`src/rtl/fetch_pkg.sv`:
```
// Package for the instruction-fetch stage.
// Shared widths, the PC increment, the fetch-slot record type and the filler
// instruction word that is presented while no instruction is valid.
package fetch_pkg;

    localparam int INSTR_W = 32;
    localparam int PC_STEP = 4;
    localparam logic [INSTR_W-1:0] NOP_INSTR = 32'h0000_0000;

    // One fetch-buffer slot: the fetch address, the returned word, and
    // whether memory has answered yet.
    typedef struct packed {
        logic [INSTR_W-1:0] pc;
        logic [INSTR_W-1:0] instr;
        logic               filled;
    } fetch_entry_t;

    // Width of a counter that must be able to hold the value DEPTH itself.
    function automatic int count_width(input int depth);
        return $clog2(depth) + 1;
    endfunction

endpackage

```
`src/rtl/fetch_buffer.sv`:
```
// fetch_buffer: DEPTH-slot in-order ring of outstanding and returned fetches.
// A slot is allocated at the tail when a request is granted, filled at the
// oldest unfilled slot when its response arrives, and popped at the head once
// the consumer takes it. flush discards everything in one cycle.
// Ports:
//   clk, rst          clock, synchronous active-high reset
//   flush             discard all slots (redirect)
//   alloc, alloc_pc   allocate tail slot for a granted fetch of alloc_pc
//   fill, fill_instr  write the oldest unfilled slot with a returned word
//   pop               release the head slot
//   head_filled       head slot holds a returned word
//   head_pc/instr     head contents, zero while head_filled is low
//   alloc_cnt         slots currently allocated (filled or not)
//   pend_cnt          allocated slots still waiting for their response
module fetch_buffer
    import fetch_pkg::*;
#(
    parameter int WIDTH = 32,
    parameter int DEPTH = 4,
    localparam int PW   = $clog2(DEPTH),
    localparam int CW   = count_width(DEPTH)
) (
    input  logic             clk,
    input  logic             rst,
    input  logic             flush,
    input  logic             alloc,
    input  logic [WIDTH-1:0] alloc_pc,
    input  logic             fill,
    input  logic [WIDTH-1:0] fill_instr,
    input  logic             pop,
    output logic             head_filled,
    output logic [WIDTH-1:0] head_pc,
    output logic [WIDTH-1:0] head_instr,
    output logic [CW-1:0]    alloc_cnt,
    output logic [CW-1:0]    pend_cnt
);

    logic [PW-1:0]    head_reg;
    logic [PW-1:0]    fill_ptr_reg;
    logic [PW-1:0]    tail_reg;
    logic [CW-1:0]    alloc_cnt_reg;
    logic [CW-1:0]    pend_cnt_reg;

    logic [WIDTH-1:0] pc_arr    [DEPTH];
    logic [WIDTH-1:0] instr_arr [DEPTH];
    logic [DEPTH-1:0] filled_vec;

    genvar gi;
    generate
        for (gi = 0; gi < DEPTH; gi++) begin : g_slot
            logic [WIDTH-1:0] pc_reg;
            logic [WIDTH-1:0] instr_reg;
            logic             filled_reg;
            logic             hit_alloc;
            logic             hit_fill;
            logic             hit_pop;

            assign hit_alloc = alloc && (tail_reg == PW'(gi));
            assign hit_fill  = fill && (fill_ptr_reg == PW'(gi));
            assign hit_pop   = pop && (head_reg == PW'(gi));

            // Payload needs no reset: it is only observed once filled is set.
            always_ff @(posedge clk) begin
                if (hit_alloc) pc_reg <= alloc_pc;
                if (hit_fill)  instr_reg <= fill_instr;
            end

            always_ff @(posedge clk) begin
                if (rst || flush)             filled_reg <= 1'b0;
                else if (hit_fill)            filled_reg <= 1'b1;
                else if (hit_pop || hit_alloc) filled_reg <= 1'b0;
            end

            assign pc_arr[gi]     = pc_reg;
            assign instr_arr[gi]  = instr_reg;
            assign filled_vec[gi] = filled_reg;
        end
    endgenerate

    // Pointers wrap naturally because DEPTH is a power of two.
    always_ff @(posedge clk) begin
        if (rst || flush) begin
            head_reg      <= '0;
            fill_ptr_reg  <= '0;
            tail_reg      <= '0;
            alloc_cnt_reg <= '0;
            pend_cnt_reg  <= '0;
        end else begin
            if (alloc) tail_reg     <= tail_reg + PW'(1);
            if (fill)  fill_ptr_reg <= fill_ptr_reg + PW'(1);
            if (pop)   head_reg     <= head_reg + PW'(1);
            alloc_cnt_reg <= alloc_cnt_reg + CW'(alloc) - CW'(pop);
            pend_cnt_reg  <= pend_cnt_reg + CW'(alloc) - CW'(fill);
        end
    end

    assign head_filled = filled_vec[head_reg];
    assign head_pc     = head_filled ? pc_arr[head_reg] : '0;
    assign head_instr  = head_filled ? instr_arr[head_reg] : WIDTH'(NOP_INSTR);
    assign alloc_cnt   = alloc_cnt_reg;
    assign pend_cnt    = pend_cnt_reg;

endmodule

```
`src/rtl/fetch_stage.sv`:
```
// fetch_stage: MIPS instruction-fetch stage.
// Owns the PC, issues in-order word reads to instruction memory, buffers the
// returned words with their PC and presents {out_pc, out_instr} to IF/ID over
// valid/ready. A redirect reloads the PC, clears the buffer and arranges for
// every response still in flight to be discarded.
// Optional build macro: FETCH_STATS_EN adds stat_instr (accepted instructions)
// and stat_redirect (redirect cycles) counters.
// Ports:
//   clk, rst                     clock, synchronous active-high reset
//   imem_req/addr/gnt            request channel (issued when req & gnt)
//   imem_rvalid/rdata            in-order response channel
//   redirect_valid/redirect_pc   branch/jump/exception redirect
//   out_valid/ready/pc/instr     handshake toward IF/ID
//   stat_instr, stat_redirect    counters (FETCH_STATS_EN only)
module fetch_stage
    import fetch_pkg::*;
#(
    parameter int               WIDTH    = 32,
    parameter logic [WIDTH-1:0] RESET_PC = '0,
    parameter int               DEPTH    = 4
) (
    input  logic             clk,
    input  logic             rst,
    output logic             imem_req,
    output logic [WIDTH-1:0] imem_addr,
    input  logic             imem_gnt,
    input  logic             imem_rvalid,
    input  logic [WIDTH-1:0] imem_rdata,
    input  logic             redirect_valid,
    input  logic [WIDTH-1:0] redirect_pc,
    output logic             out_valid,
    input  logic             out_ready,
    output logic [WIDTH-1:0] out_pc,
    output logic [WIDTH-1:0] out_instr
`ifdef FETCH_STATS_EN
    ,
    output logic [WIDTH-1:0] stat_instr,
    output logic [WIDTH-1:0] stat_redirect
`endif
);

    localparam int CW = count_width(DEPTH);

    logic [WIDTH-1:0] pc_reg;
    logic [CW-1:0]    drop_cnt_reg;
    logic [CW-1:0]    drop_cnt_next;
    logic [CW-1:0]    alloc_cnt;
    logic [CW-1:0]    pend_cnt;
    logic [CW:0]      occupancy;
    logic [CW:0]      inflight;
    logic             issue;
    logic             fill;
    logic             pop;
    logic             head_filled;
    logic             unused_align;

    // Low address bits of a redirect target are forced to word alignment.
    assign unused_align = ^redirect_pc[1:0];

    // Responses that will be discarded still occupy capacity, so they count
    // against DEPTH together with the allocated slots.
    assign occupancy = {1'b0, alloc_cnt} + {1'b0, drop_cnt_reg};
    assign inflight  = {1'b0, pend_cnt} + {1'b0, drop_cnt_reg};

    assign imem_req  = !rst && !redirect_valid && (occupancy < (CW+1)'(DEPTH));
    assign imem_addr = pc_reg;
    assign issue     = imem_req && imem_gnt;

    // A response with nothing outstanding is ignored entirely.
    assign fill = imem_rvalid && !rst && !redirect_valid
                  && (drop_cnt_reg == '0) && (pend_cnt != '0);

    assign out_valid = head_filled;
    assign pop       = head_filled && out_ready && !rst && !redirect_valid;

    always_comb begin
        drop_cnt_next = drop_cnt_reg;
        if (redirect_valid) begin
            // Everything still outstanding after this cycle must be dropped;
            // a response arriving in the redirect cycle itself is consumed now.
            if (imem_rvalid && (inflight != '0))
                drop_cnt_next = CW'(inflight - (CW+1)'(1));
            else
                drop_cnt_next = CW'(inflight);
        end else if (imem_rvalid && (drop_cnt_reg != '0)) begin
            drop_cnt_next = drop_cnt_reg - CW'(1);
        end
    end

    always_ff @(posedge clk) begin
        if (rst) begin
            pc_reg       <= RESET_PC;
            drop_cnt_reg <= '0;
        end else begin
            drop_cnt_reg <= drop_cnt_next;
            if (redirect_valid)
                pc_reg <= {redirect_pc[WIDTH-1:2], 2'b00};
            else if (issue)
                pc_reg <= pc_reg + WIDTH'(PC_STEP);
        end
    end

    fetch_buffer #(
        .WIDTH (WIDTH),
        .DEPTH (DEPTH)
    ) u_buffer (
        .clk         (clk),
        .rst         (rst),
        .flush       (redirect_valid),
        .alloc       (issue),
        .alloc_pc    (pc_reg),
        .fill        (fill),
        .fill_instr  (imem_rdata),
        .pop         (pop),
        .head_filled (head_filled),
        .head_pc     (out_pc),
        .head_instr  (out_instr),
        .alloc_cnt   (alloc_cnt),
        .pend_cnt    (pend_cnt)
    );

`ifdef FETCH_STATS_EN
    logic [WIDTH-1:0] stat_instr_reg;
    logic [WIDTH-1:0] stat_redirect_reg;

    // A handshake in a redirect cycle still delivered its instruction.
    always_ff @(posedge clk) begin
        if (rst) begin
            stat_instr_reg    <= '0;
            stat_redirect_reg <= '0;
        end else begin
            if (out_valid && out_ready) stat_instr_reg <= stat_instr_reg + WIDTH'(1);
            if (redirect_valid)         stat_redirect_reg <= stat_redirect_reg + WIDTH'(1);
        end
    end

    assign stat_instr    = stat_instr_reg;
    assign stat_redirect = stat_redirect_reg;
`endif

endmodule
```
`config.mk`:
```
export PLATFORM = ihp-sg13g2
export DESIGN_NAME = fetch_stage
export DESIGN_NICKNAME = d
export VERILOG_FILES = /design/src/rtl/fetch_pkg.sv /design/src/rtl/fetch_buffer.sv /design/src/rtl/fetch_stage.sv
export SDC_FILE = /design/constraint.sdc
export NUM_CORES = 1
export LEC_CHECK = 0
export BUFFER_PORTS_ARGS = -buffer_cell sg13g2_buf_4
export CORE_MARGIN = 25
export CORE_UTILIZATION = 60
export DETAILED_ROUTE_END_ITERATION = 10
export GPL_ROUTABILITY_DRIVEN = 0
export PLACE_DENSITY = 0.84
export SKIP_CTS_REPAIR_TIMING = 1
export SYNTH_ARGS = -nofsm -noshare
export SYNTH_HDL_FRONTEND = slang
export SYNTH_SLANG_ARGS = --single-unit
export TNS_END_PERCENT = 30
```
`constraint.sdc`:
```
create_clock -name clk -period 3.09 [get_ports clk]
set_clock_uncertainty 0.2 [all_clocks]
set_input_delay 0.4635 -clock clk [delete_from_list [all_inputs] [get_ports clk]]
set_output_delay 0.4635 -clock clk [all_outputs]
set_load 0.01 [all_outputs]
```
Word level (Yosys, flattened, before mapping). Cells that the tools add are included.

Register bits: 307. Input port bits: 70. Output and inout bits: 98.

Add/sub/neg operators: 12. $lt $le $gt $ge: 3. Eq/ne operators: 9. Muxes and demuxes: 23. Bitwise gates (word level): 1. Reduce and logical (&&, ||, !) cells: 45.

Operators with widths (number): 32-bit 2-to-1 mux (8); 32-bit binary-select mux with 2-bit select (2); 32-bit by 3-bit adder with 32-bit output (second input constant) (1); 1-bit logical AND (24); 2-bit == test (second input constant) (6); 2-bit nonzero test (6); 1-bit 2-to-1 mux (9); 3-bit 2-to-1 mux (3); 3-bit by 3-bit adder with 4-bit output (2); 2-bit by 1-bit adder with 2-bit output (second input constant) (3); 3-bit by 1-bit adder with 3-bit output (2); 2-bit by 1-bit == test with 1-bit output (second input constant) (3); 2-bit zero test (3); 3-bit nonzero test (2); 3-bit by 1-bit subtractor with 3-bit output (2); 3-bit by 1-bit subtractor with 3-bit output (second input constant) (2); 1-bit logical OR (5); 4-bit by 3-bit less-than comparator with 1-bit output (second input constant) (1); 4-bit nonzero test (1); 3-bit >= comparator (second input constant) (1); 3-bit zero test (1); 2-bit by 3-bit less-than comparator with 1-bit output (second input constant) (1); 2-bit inverter with 3-bit output (1); 1-bit binary-select mux with 2-bit select (1); 2 further kinds (3).

Depth between registers and ports, before layout. Gate-level depths: netlist (run 1).

Depth in word-level cells: 9. Gate-level depth with buffers: 9. Gate-level depth less buffers: 5.

Cells and area by module. Synthesis (run 1) repeated with hierarchy kept, for this count alone.

Cell total of the unflattened synthesis: 1105. Area total of the unflattened synthesis: 27424.1 um2.

By module, submodules not included: fetch_buffer (times used 1, cells each 791, area an instance 22972.0 um2, seq. area each 13325.0 um2); fetch_stage (times used 1, cells each 314, area an instance 4452.0 um2, seq. area each 1616.6 um2).

Worst setup path before layout (run 1). OpenSTA, ideal clock, no wires.

Path type: input port to flip-flop. Start: in redirect_valid. End: reg u_buffer.g_slot[2].pc_reg[12]. Library setup time: 0.122 ns. Data arrival time: 1.472 ns. Data required time: 2.768 ns. Setup slack: 1.296 ns. Stages: 8. Cell sequence: buf_8 > nor4_2 > o21ai_1 > buf_4 > buf_16 > nor4_2 > buf_8 > mux2_1.

Cells in the longest elaborated chain, start to end: 5.

RTL lines: start: declaration (line fetch_stage.sv:29) `input logic redirect_valid,`; 1-bit zero test (line fetch_stage.sv:65) `assign imem_req = !rst && !redirect_valid && (occupancy < (CW+1)'(DEPTH));`; 1-bit logical AND (2 in series) (line fetch_stage.sv:65); 1-bit logical AND (line fetch_stage.sv:67) `assign issue = imem_req && imem_gnt;`; 1-bit logical AND (line fetch_buffer.sv:58) `assign hit_alloc = alloc && (tail_reg == PW'(gi));`; end signal: assignment (line fetch_buffer.sv:64) `if (hit_alloc) pc_reg <= alloc_pc;`; end: declaration (line fetch_buffer.sv:51) `logic [WIDTH-1:0] pc_reg;`.

Every way passes these cells. A chain may end at the register's enable or synchronous reset.

Worst setup path in the final report (run 1).
Start: reg u_buffer.head_reg[1]. End: out out_instr[12].

Cells in the longest elaborated chain, start to end: 5. Elaborated cells between the ends (all ways): 7. Classes of those cells: mux: 6; bitwise: 1.

RTL lines: start: declaration (line fetch_buffer.sv:38) `logic [PW-1:0] head_reg;`; start signal: assignment (line fetch_buffer.sv:91) `if (pop) head_reg <= head_reg + PW'(1);`; 2-bit inverter with 3-bit output (not written as such) (line fetch_buffer.sv:99) `assign head_instr = head_filled ? instr_arr[head_reg] : WIDTH'(NOP_INSTR);`; 32-bit binary-select mux with 2-bit select (line fetch_buffer.sv:99); 32-bit 2-to-1 mux (not written as such) (2 in series) (line fetch_buffer.sv:99); 32-bit 2-to-1 mux (*) (line fetch_buffer.sv:99); end: declaration (line fetch_stage.sv:34) `output logic [WIDTH-1:0] out_instr`.

Every way passes the cells marked *; elsewhere a longest branch is shown, timed or not. The select of a mux whose other input is x is not followed.

==> results of run 1 <==
logic make-up after synthesis:
family | after synthesis
AOI/OAI and AO/OA | 106
xor gates and xnor gates | 13
buffers and inverters | 152
DFF | 297
muxes | 324
other | 2
and+or+nand+nor | 249
cell usage in the layout (no fill, tap or decap), types with 9 or more instances in the layout:
cell type    n
dfrbpq_1   297
tiehi      297
mux2_1     262
buf_4      163
buf_1      120
and2_1      74
mux4_1      62
buf_16      41
a21oi_1     39
o21ai_1     31
nor2_1      25
inv_1       25
nand3_1     24
nand2_1     24
nor4_1      22
a22oi_1     18
nor3_1      14
xnor2_1     12
a221oi_1    11
and3_1      11
nor2b_1     10
and4_1       9
buf_8        9
how the worst min path moves through the flow:
stage / slack [ns] / cells past startpoint / from / to
2_1_floorplan: 0.1 / 1 / u_buffer.g_slot[1].pc_reg[24] / u_buffer.g_slot[1].pc_reg[24]
3_3_place_gp: 0.11 / 1 / u_buffer.g_slot[2].pc_reg[11] / u_buffer.g_slot[2].pc_reg[11]
3_5_place_dp: 0.11 / 1 / u_buffer.g_slot[0].pc_reg[7] / u_buffer.g_slot[0].pc_reg[7]
4_1_cts: 0.12 / 1 / u_buffer.g_slot[2].pc_reg[22] / u_buffer.g_slot[2].pc_reg[22]
5_1_grt: 0.12 / 1 / u_buffer.g_slot[2].pc_reg[18] / u_buffer.g_slot[2].pc_reg[18]
6_report: 0.11 / 1 / u_buffer.g_slot[3].instr_reg[16] / u_buffer.g_slot[3].instr_reg[16]
worst reg2reg max path, stage by stage, from the launching register on:
cell	delay, ns
dfrbpq_1	0.24
or3_1	0.18
nor4_1	0.39
nand3b_1	0.56
buf_1	0.31
mux2_1	0.19
routing by layer:
layer,share of wire,track usage,routed length (µm)
Metal3,0.43,0.150,22200
Metal2,0.54,0.247,27700
Metal5,0.00014,0,7
Metal4,0.029,0.00333,1500
layout make-up:
type / instances / area, µm²
multi-input cells: 692 / 10900
clock inverters: 1 / 5.44
clock buffers: 50 / 2070
repair buffers: 290 / 3300
flip-flops and latches: 297 / 14500
inverters: 24 / 131
tie cells: 301 / 2180
fillers: 1707 / 10900
per-stage QoR:
step | setup slack [ns] | hold slack (ns) | power [mW]
final | 0.425 | 0.115 | 9.27
after global routing | 0.256 | 0.124 | 9.48
after CTS | 0.362 | 0.118 | 9.27
after detailed placement | 0.659 | 0.109 | 6.04
after global placement | 0.648 | 0.108 | 6.02
after floorplan | 1.30 | 0.0985 | 5.88
where the power goes:
| part | switching, mW | total, mW | internal [mW] |
|---|---|---|---|
| registers | 0.0747 | 5.52 | 5.44 |
| clock network | 1.12 | 3.25 | 2.14 |
| logic | 0.225 | 0.496 | 0.271 |
==> metrics.md, run 1 <==
| Metric | Value |
|---|---|
| Starting density of the core | 0.613 |
| Initial DRC count | 665 |
| Fmax | 375 MHz |
| Worst setup path endpoint | out_instr[12] |
| Reg2reg path depth | 5 |
| # IOs | 168 |
| Non-Filler Instances | 1655 |
| Grt total ovfl | 0 |
| Finished Cell Area | 33100 µm² |
| Pwr dens | 280 nW/µm² |
| Max Cap Viol | 0 |
| Crit path capture type | output port |
| Post-synthesis mux area share | 0.264 |
| Post-Synthesis Cells | 1143 |
| Type of origin of the critical path | register |
| Crit-path max FO | 8 |
| XOR/XNOR Fraction of Synth Area | 0.00699 |
| Diode count | 0 |
| Ys Warns | 1 |
| Area share of the largest cell type after synthesis | 0.539 |
| First-pass GRT wire length | 78800 µm |
| Worst hold path class | register to register |
| FF-to-FF Start | drop_cnt_reg[2] |
| Most area-hungry cell type in the Yosys netlist | dfrbpq_1 |
| TritonRoute pass-1 iters | 4 |
| Row count | 55 |
| Register area share after synthesis | 0.539 |
| Die height | 262 µm |
| Final Hold Viols | 0 |
| Main combinational cell family by area after synthesis | multiplexers |
| Crit share post-route | 0.863 |
| Synth unique cells | 37 |
| Vias in the first global route | 10700 |
| Max Root-Sink Buffers | 3 |
| Clock Root Buffer | buf_8 |
| Max reg flops | 128 |
| Cell Area, Placed | 31000 µm² |
| WL/cell | 31.1 µm |
| Drt total wl | 51400 µm |
| DRT antenna net count | 0 |
| Critical-path cell list | buf_1 -> buf_2 -> buf_1 -> mux4_1 -> and2_1 -> buf_4 |
| Synth Register Bits | 297 |
| Slowest-stage cell, CP | dfrbpq_1 |
| Stages on the worst setup path | 6 |
| Vias/cell | 6.03 |
| Headroom to the max-slew limit | 0.763 |
| Area delta synth->final | 22.6% |
| Clock transition at path regs | 0.03 ns |
| Complex-gate fraction of the synthesized area | 0.0400 |
| CP delay by family, top | buffers and inverters |
| Top-count cell post-synth | dfrbpq_1 |
| Antenna violations before repair | 0 |
| Max VDD drop | 3800 µV |
| DRC | 0 |
| Crit Reg-Reg Endpoint | u_buffer.g_slot[0].instr_reg[22] |
| # port buffers | 161 |
| Setup crit start | u_buffer.head_reg[1] |
| Status | finished clean |
| Post-route minimum period | 2.67 ns |
| RSZ-0062 raised after global routing | no |
| Worst Path Buf+Inv | 4 |
| Most used flip-flop cell after synthesis | dfrbpq_1 |
| Via Count | 9986 |
| Setup-failing EPs final | 0 |
| Post-synth top cells | dfrbpq_1 (297), mux2_1 (262), and2_1 (74) |
| Largest net degree at the start of global routing | 9 |
| Largest cells by area after synthesis | dfrbpq_1 (54%), mux2_1 (18%), mux4_1 (8.8%), and2_1 (2.5%), buf_2 (1.3%) |
| Finished Core Util | 0.752 |
| Worst path most repeated cell | buf_1 |
| Number of well taps | 0 |
| Placed cells | 1604 |
| R2R Setup Slk | 0.89 ns |
| Fin Setup TNS | 0 ns |
| Simple-gate area share of the yosys netlist | 0.0913 |
| Actual slew at the worst max-slew pin | 0.595 ns |
| Leak | 932 nW |
| H-tree depth | 3 |
| HPWL after DPL | 39200 µm |
| TritonCTS Buffers | 47 |
| Critical Path Max Stage Delay | 0.36 ns |
| Max-fanout violation count | 0 |
| Post-synthesis cell area | 27000 µm² |
| Share of layout cells above drive strength 1 | 0.139 |
| Syn_area_per_cell | 23.6 µm² |
| Nets@finish | 1723 |
| Die width | 262 µm |
| Critical path class | register to output port |
| Core area | 44000 µm² |
| CTS tree | done |
| Max-slew violation count | 0 |
| Worst skew pair latency | 0.30 ns |
| Req. time, crit path | 2.43 ns |
| Gr usage total | 0.0974 |
| Sinks on Clock Net | 297 |
| Die Area | 68700 µm² |
| Worst EP arrival | 2.00 ns |
(Power assumes the default switching activity.)
==> run 2: changes to the inputs <==
--- a/config.mk
+++ b/config.mk
@@ -10,7 +10,8 @@
 export CORE_UTILIZATION = 60
 export DETAILED_ROUTE_END_ITERATION = 10
 export GPL_ROUTABILITY_DRIVEN = 0
-export PLACE_DENSITY = 0.84
+export HOLD_SLACK_MARGIN = 0.08
+export PLACE_DENSITY = 0.9
 export SKIP_CTS_REPAIR_TIMING = 1
 export SYNTH_ARGS = -nofsm -noshare
 export SYNTH_HDL_FRONTEND = slang
==> metrics.md, run 2 (synthesis gave the netlist of run 1 again) <==
| Metric | Value |
|---|---|
| Fmax | 368 MHz (-2.0%) |
| Cell Int Power | 7.85 mW (about the same) |
| Max Root-Sink Buffers | 3 (unchanged) |
| DRT antenna net count | 0 (unchanged) |
| Headroom to the max-slew limit | 0.786 (+0.0232) |
| Clock transition at path regs | 0.03 ns (about the same) |
| Leak | 925 nW (-0.73%) |
| Antenna violations before repair | 0 (unchanged) |
| Initial DRC count | 793 (+19%) |
| Reg2reg path depth | 6 (+1) |
| First-pass GRT wire length | 80100 µm (+1.7%) |
| Max reg flops | 128 (unchanged) |
| Worst skew pair latency | 0.30 ns (about the same) |
| Sinks on Clock Net | 297 (unchanged) |
| Vias/cell | 6.06 (+0.51%) |
| Number of well taps | 0 (unchanged) |
| Max Cap Viol | 0 (unchanged) |
| Vias in the first global route | 10800 (+0.95%) |
| Min-delay src | u_buffer.g_slot[1].instr_reg[25] |
| FF-to-FF Start | drop_cnt_reg[2] |
| Critical Path Max Stage Delay | 0.35 ns (about the same) |
| Clock power share | 0.351 (about the same) |
| Die width | 262 µm (unchanged) |
| # IOs | 168 (unchanged) |
| Req. time, crit path | 2.43 ns (about the same) |
| Setup-failing EPs final | 0 (unchanged) |
| Worst path most repeated cell | buf_1 |
| TritonCTS Buffers | 47 (unchanged) |
| Critical-path cell list | buf_1 -> buf_1 -> buf_1 -> mux4_1 -> and2_1 -> buf_4 |
| WL/cell | 31.5 µm (+1.3%) |
| DRC | 0 (unchanged) |
| Seq pwr share | 0.595 (about the same) |
| RSZ-0062 raised after global routing | no |
| Post-route minimum period | 2.72 ns (+0.0554 ns) |
| Pwr Total | 9.27 mW (about the same) |
| CP delay by family, top | buffers and inverters |
| Multi-input gate area | 10900 µm² (unchanged) |
| Comb power frac | 0.054 (about the same) |
| Core area | 44000 µm² (unchanged) |
| Status | finished clean |
| Fillers | 1727 (+1.2%) |
| Max-fanout violation count | 0 (unchanged) |
| HPWL after DPL | 39900 µm (+1.7%) |
| Die Area | 68700 µm² (unchanged) |
| Clock Root Buffer | buf_8 |
| Starting density of the core | 0.613 (unchanged) |
| Die height | 262 µm (unchanged) |
| H-tree depth | 3 (unchanged) |
| Worst EP arrival | 2.06 ns (+0.06 ns) |
| CTS tree | done |
| Slowest-stage cell, CP | buf_1 |
| Actual slew at the worst max-slew pin | 0.537 ns (-0.0582 ns) |
| Drt total wl | 52200 µm (+1.6%) |
| Type of origin of the critical path | register |
| Share of layout cells above drive strength 1 | 0.139 (-0.000419) |
| Final Hold Viols | 0 (unchanged) |
| Crit share post-route | 0.880 (+0.0179) |
| Hold depth | 1 (unchanged) |
| Sequential Area | 14500 µm² (unchanged) |
| Nets@finish | 1728 (+0.29%) |
| Grt total ovfl | 0 (unchanged) |
| Stages on the worst setup path | 6 (unchanged) |
| Crit Reg-Reg Endpoint | u_buffer.g_slot[3].pc_reg[20] |
| Largest net degree at the start of global routing | 9 (unchanged) |
| Worst hold path class | register to register |
| Row count | 55 (unchanged) |
| Area delta synth->final | 22.7% (about the same) |
| # port buffers | 161 (unchanged) |
| Crit-path max FO | 8 (unchanged) |
| Pwr dens | 280 nW/µm² (about the same) |
| Switch Pwr | 1.42 mW (+0.51%) |
| Sw frac | 0.154 (+0.000658) |
| TritonRoute pass-1 iters | 5 (+1) |
| Max VDD drop | 16200 µV (+330%) |
| Worst Path Buf+Inv | 4 (unchanged) |
| R2R Setup Slk | 0.88 ns (about the same) |
| Fin Setup TNS | 0 ns (unchanged) |
| Critical path class | register to output port |
| Crit path capture type | output port |
| Gr usage total | 0.0993 (+0.00194) |
| Commonest cells after routing, fill and taps aside | dfrbpq_1 (297), tiehi (297), mux2_1 (262) |
| Via Count | 10100 (+0.81%) |
| Worst hold endpoint | u_buffer.g_slot[1].instr_reg[25] |
| Max-slew violation count | 0 (unchanged) |
| Diode count | 0 (unchanged) |
==> run 2: cell count changes in the layout (fill, tap and decap cells not counted) <==
cell and change:
buf_1 +5, buf_2 +1, buf_4 -1
==> run 2: how the worst max path moves through the flow <==
stage	to	slack, ns	from
6_report	out_pc[14]	0.37	u_buffer.head_reg[1]
5_1_grt	out_pc[14]	0.27	u_buffer.head_reg[1]
4_1_cts	out_pc[14]	0.36	u_buffer.head_reg[1]
3_5_place_dp	u_buffer.g_slot[3].pc_reg[20]	0.58	rst
3_3_place_gp	u_buffer.g_slot[3].pc_reg[17]	0.58	rst
2_1_floorplan	u_buffer.g_slot[2].pc_reg[12]	1.30	redirect_valid
==> run 2: metal layers <==
layer | GRT usage | up-vias | wire [µm]
Metal1 | - | 5163 | -
Metal2 | 0.255 | 4642 | 29000
Metal3 | 0.149 | 252 | 21600
Metal4 | 0.00471 | 10 | 1580
Metal5 | 0 | - | 35
==> run 2: per-stage QoR <==
stage	cells	instance area (µm²)	hold slack, ns	utilization	setup WS (ns)
6_report	1660	33100	0.114	0.753	0.369
5_1_grt	1660	33100	0.120	0.753	0.271
4_1_cts	1660	33100	0.118	0.753	0.360
3_5_place_dp	1609	31000	0.110	0.706	0.577
3_3_place_gp	1609	31000	0.108	0.706	0.580
2_1_floorplan	1442	29200	0.0985	-	1.30
==> run 2: worst reg2reg max path, stage delays in order, from the launching register on <==
cell      delay, ns
dfrbpq_1       0.25
nor4_2         0.18
o21ai_1        0.29
buf_1          0.20
nor4_2         0.39
buf_1          0.36
mux2_1         0.23
==> run 2: power groups by stage <==
stage	logic, mW	clock network (mW)	registers, mW
floorplan	0.351	0	5.53
detailed placement	0.487	0	5.56
CTS	0.492	3.27	5.52
global route	0.545	3.42	5.53
global placement	0.474	0	5.55
finish	0.500	3.26	5.52
==> run 2: layout make-up <==
type                       instances  share of cell area
tie                              301              0.0659
clock inverter                     1            0.000164
sequential                       297               0.439
timing repair buffer             295               0.101
inverter                          24             0.00394
clock buffer                      50              0.0626
multi-input combinational        692               0.328
==> run 3: changes to the inputs <==
--- a/config.mk
+++ b/config.mk
@@ -6,12 +6,14 @@
 export NUM_CORES = 1
 export LEC_CHECK = 0
 export BUFFER_PORTS_ARGS = -buffer_cell sg13g2_buf_4
+export CELL_PAD_IN_SITES_DETAIL_PLACEMENT = 2
+export CELL_PAD_IN_SITES_GLOBAL_PLACEMENT = 2
 export CORE_MARGIN = 25
-export CORE_UTILIZATION = 60
+export CORE_UTILIZATION = 47
 export DETAILED_ROUTE_END_ITERATION = 10
 export GPL_ROUTABILITY_DRIVEN = 0
 export HOLD_SLACK_MARGIN = 0.08
-export PLACE_DENSITY = 0.9
+export PLACE_DENSITY = 0.94
 export SKIP_CTS_REPAIR_TIMING = 1
 export SYNTH_ARGS = -nofsm -noshare
 export SYNTH_HDL_FRONTEND = slang
==> metrics.md, run 3 (synthesis gave the netlist of run 1 again) <==
| Metric | Value |
|---|---|
| Req. time, crit path | 2.43 ns (about the same) |
| Min-delay src | u_buffer.g_slot[2].instr_reg[28] |
| Clock Root Buffer | buf_8 |
| Max VDD drop | 3480 µV (-79%) |
| Fin Setup TNS | 0 ns (unchanged) |
| FF-to-FF Start | drop_cnt_reg[1] |
| Pwr dens | 284 nW/µm² (+1.4%) |
| Largest net degree at the start of global routing | 9 (unchanged) |
| CP delay by family, top | buffers and inverters |
| Actual slew at the worst max-slew pin | 0.676 ns (+0.139 ns) |
| Post-route minimum period | 2.77 ns (+0.0523 ns) |
| Max-slew violation count | 0 (unchanged) |
| Critical-path cell list | buf_1 -> buf_1 -> buf_1 -> mux4_1 -> and2_1 -> buf_4 |
| R2R Setup Slk | 0.71 ns (-0.17 ns) |
| Nets@finish | 1725 (-0.17%) |
| Critical path class | register to output port |
| Core area | 56900 µm² (+29%) |
| DRT antenna net count | 0 (unchanged) |
| Worst hold endpoint | u_buffer.g_slot[2].instr_reg[28] |
| Leak | 1700 nW (+84%) |
| Critical Path Max Stage Delay | 0.40 ns (+0.05 ns) |
| Status | finished clean |
| Number of well taps | 0 (unchanged) |
| Max reg flops | 128 (unchanged) |
| Worst hold path class | register to register |
| CTS tree | done |
| Crit-path max FO | 7 (-1) |
| Metal4 usage | 0.00268 (-0.00203) |
| Initial DRC count | 695 (-12%) |
| Headroom to the max-slew limit | 0.730 (-0.0554) |
| Final Hold Viols | 0 (unchanged) |
| WL/cell | 41.9 µm (+33%) |
| Die width | 290 µm (+11%) |
| H-tree depth | 3 (unchanged) |
| Drt total wl | 69500 µm (+33%) |
| Antenna violations before repair | 0 (unchanged) |
| Die height | 290 µm (+11%) |
| Max-fanout violation count | 0 (unchanged) |
| TritonCTS Buffers | 47 (unchanged) |
| Diode count | 0 (unchanged) |
| Die Area | 83900 µm² (+22%) |
| Worst skew pair latency | 0.31 ns (about the same) |
| Final worst slack | 0.317 ns (-0.0523 ns) |
| Max Cap Viol | 0 (unchanged) |
| Crit share post-route | 0.897 (+0.0169) |
| # port buffers | 161 (unchanged) |
| Via Count | 10900 (+7.9%) |
| Area delta synth->final | 22.6% (about the same) |
| DRC | 0 (unchanged) |
| Type of origin of the critical path | register |
| Sinks on Clock Net | 297 (unchanged) |
| Setup Slack @ Placement | 0.487 ns (-0.0907 ns) |
| First-pass GRT wire length | 104000 µm (+29%) |
| Commonest cells after routing, fill and taps aside | dfrbpq_1 (297), tiehi (297), mux2_1 (262) |
| Metal2 Resource Use GR | 0.293 (+0.0383) |
| HPWL after DPL | 46800 µm (+17%) |
| RSZ-0062 raised after global routing | no |
| Vias/cell | 6.56 (+8.1%) |
| Share of layout cells above drive strength 1 | 0.140 (+0.00146) |
| Clock transition at path regs | 0.03 ns (about the same) |
| Max Root-Sink Buffers | 3 (unchanged) |
| Row count | 63 (+15%) |
| Worst Path Buf+Inv | 4 (unchanged) |
| Starting density of the core | 0.474 (-0.139) |
| Grt total ovfl | 0 (unchanged) |
| # IOs | 168 (unchanged) |
| Grt Metal3 use | 0.148 (-0.00120) |
| Slowest-stage cell, CP | buf_1 |
| Hold depth | 1 (unchanged) |
| Gr usage total | 0.107 (+0.00781) |
| Worst EP arrival | 2.11 ns (+0.05 ns) |
| Crit path capture type | output port |
| Vias in the first global route | 11900 (+10%) |
| Reg2reg path depth | 5 (-1) |
| Crit Reg-Reg Endpoint | u_buffer.g_slot[3].instr_reg[17] |
| Busiest grt layer | Metal2 |
| Worst path most repeated cell | buf_1 |
| Fmax | 361 MHz (-1.9%) |
| TritonRoute pass-1 iters | 4 (-1) |
| Setup-failing EPs final | 0 (unchanged) |
## run 3: cell count changes in the layout (fill, tap and decap cells not counted)
cell,before,now
buf_4,162,163
buf_1,125,120
buf_2,8,9
## run 3: stage by stage
stage	hold slack [ns]	cell area, µm²	utilization	power (mW)	cells
2_1_floorplan	0.0985	29200	-	5.88	1442
3_3_place_gp	0.104	31000	0.545	6.03	1606
3_5_place_dp	0.109	31000	0.545	6.06	1606
4_1_cts	0.114	33100	0.582	9.39	1657
5_1_grt	0.104	33100	0.582	9.61	1657
6_report	0.117	33100	0.582	9.40	1657
## run 3: worst max path at each step
stage,from,endpoint,cells after the start
after floorplan,redirect_valid,u_buffer.g_slot[2].pc_reg[12],8
after global placement,redirect_valid,u_buffer.g_slot[2].instr_reg[26],6
after detailed placement,redirect_valid,u_buffer.g_slot[3].instr_reg[2],6
after CTS,u_buffer.head_reg[1],out_instr[20],6
after global routing,u_buffer.head_reg[1],out_instr[25],6
final,u_buffer.head_reg[1],out_instr[20],6
## run 3: layer usage
metal	routed length (µm)	vias to the layer above
Metal2	40300	5369
Metal1	-	5177
Metal4	2420	7
Metal5	56	-
Metal3	26600	314
## run 3: power breakdown
part / switching [mW] / internal (mW)
clock network: 1.20 / 2.14
registers: 0.0877 / 5.44
logic: 0.263 / 0.271
## run 3: layout make-up
cell class / count / area (µm²)
tie: 301 / 2180
clock buffer: 50 / 2070
timing repair buffer: 292 / 3320
fill: 3050 / 23800
clock inverter: 1 / 5.44
sequential: 297 / 14500
inverter: 24 / 131
multi-input combinational: 692 / 10900
## run 3: worst reg2reg max path: cells and delay by family (launching register included)
family	cells	stage delay, ns
buffers and inverters	2	0.47
flip-flops	1	0.24
multiplexers	1	0.18
AND/OR/NAND/NOR	2	1.18
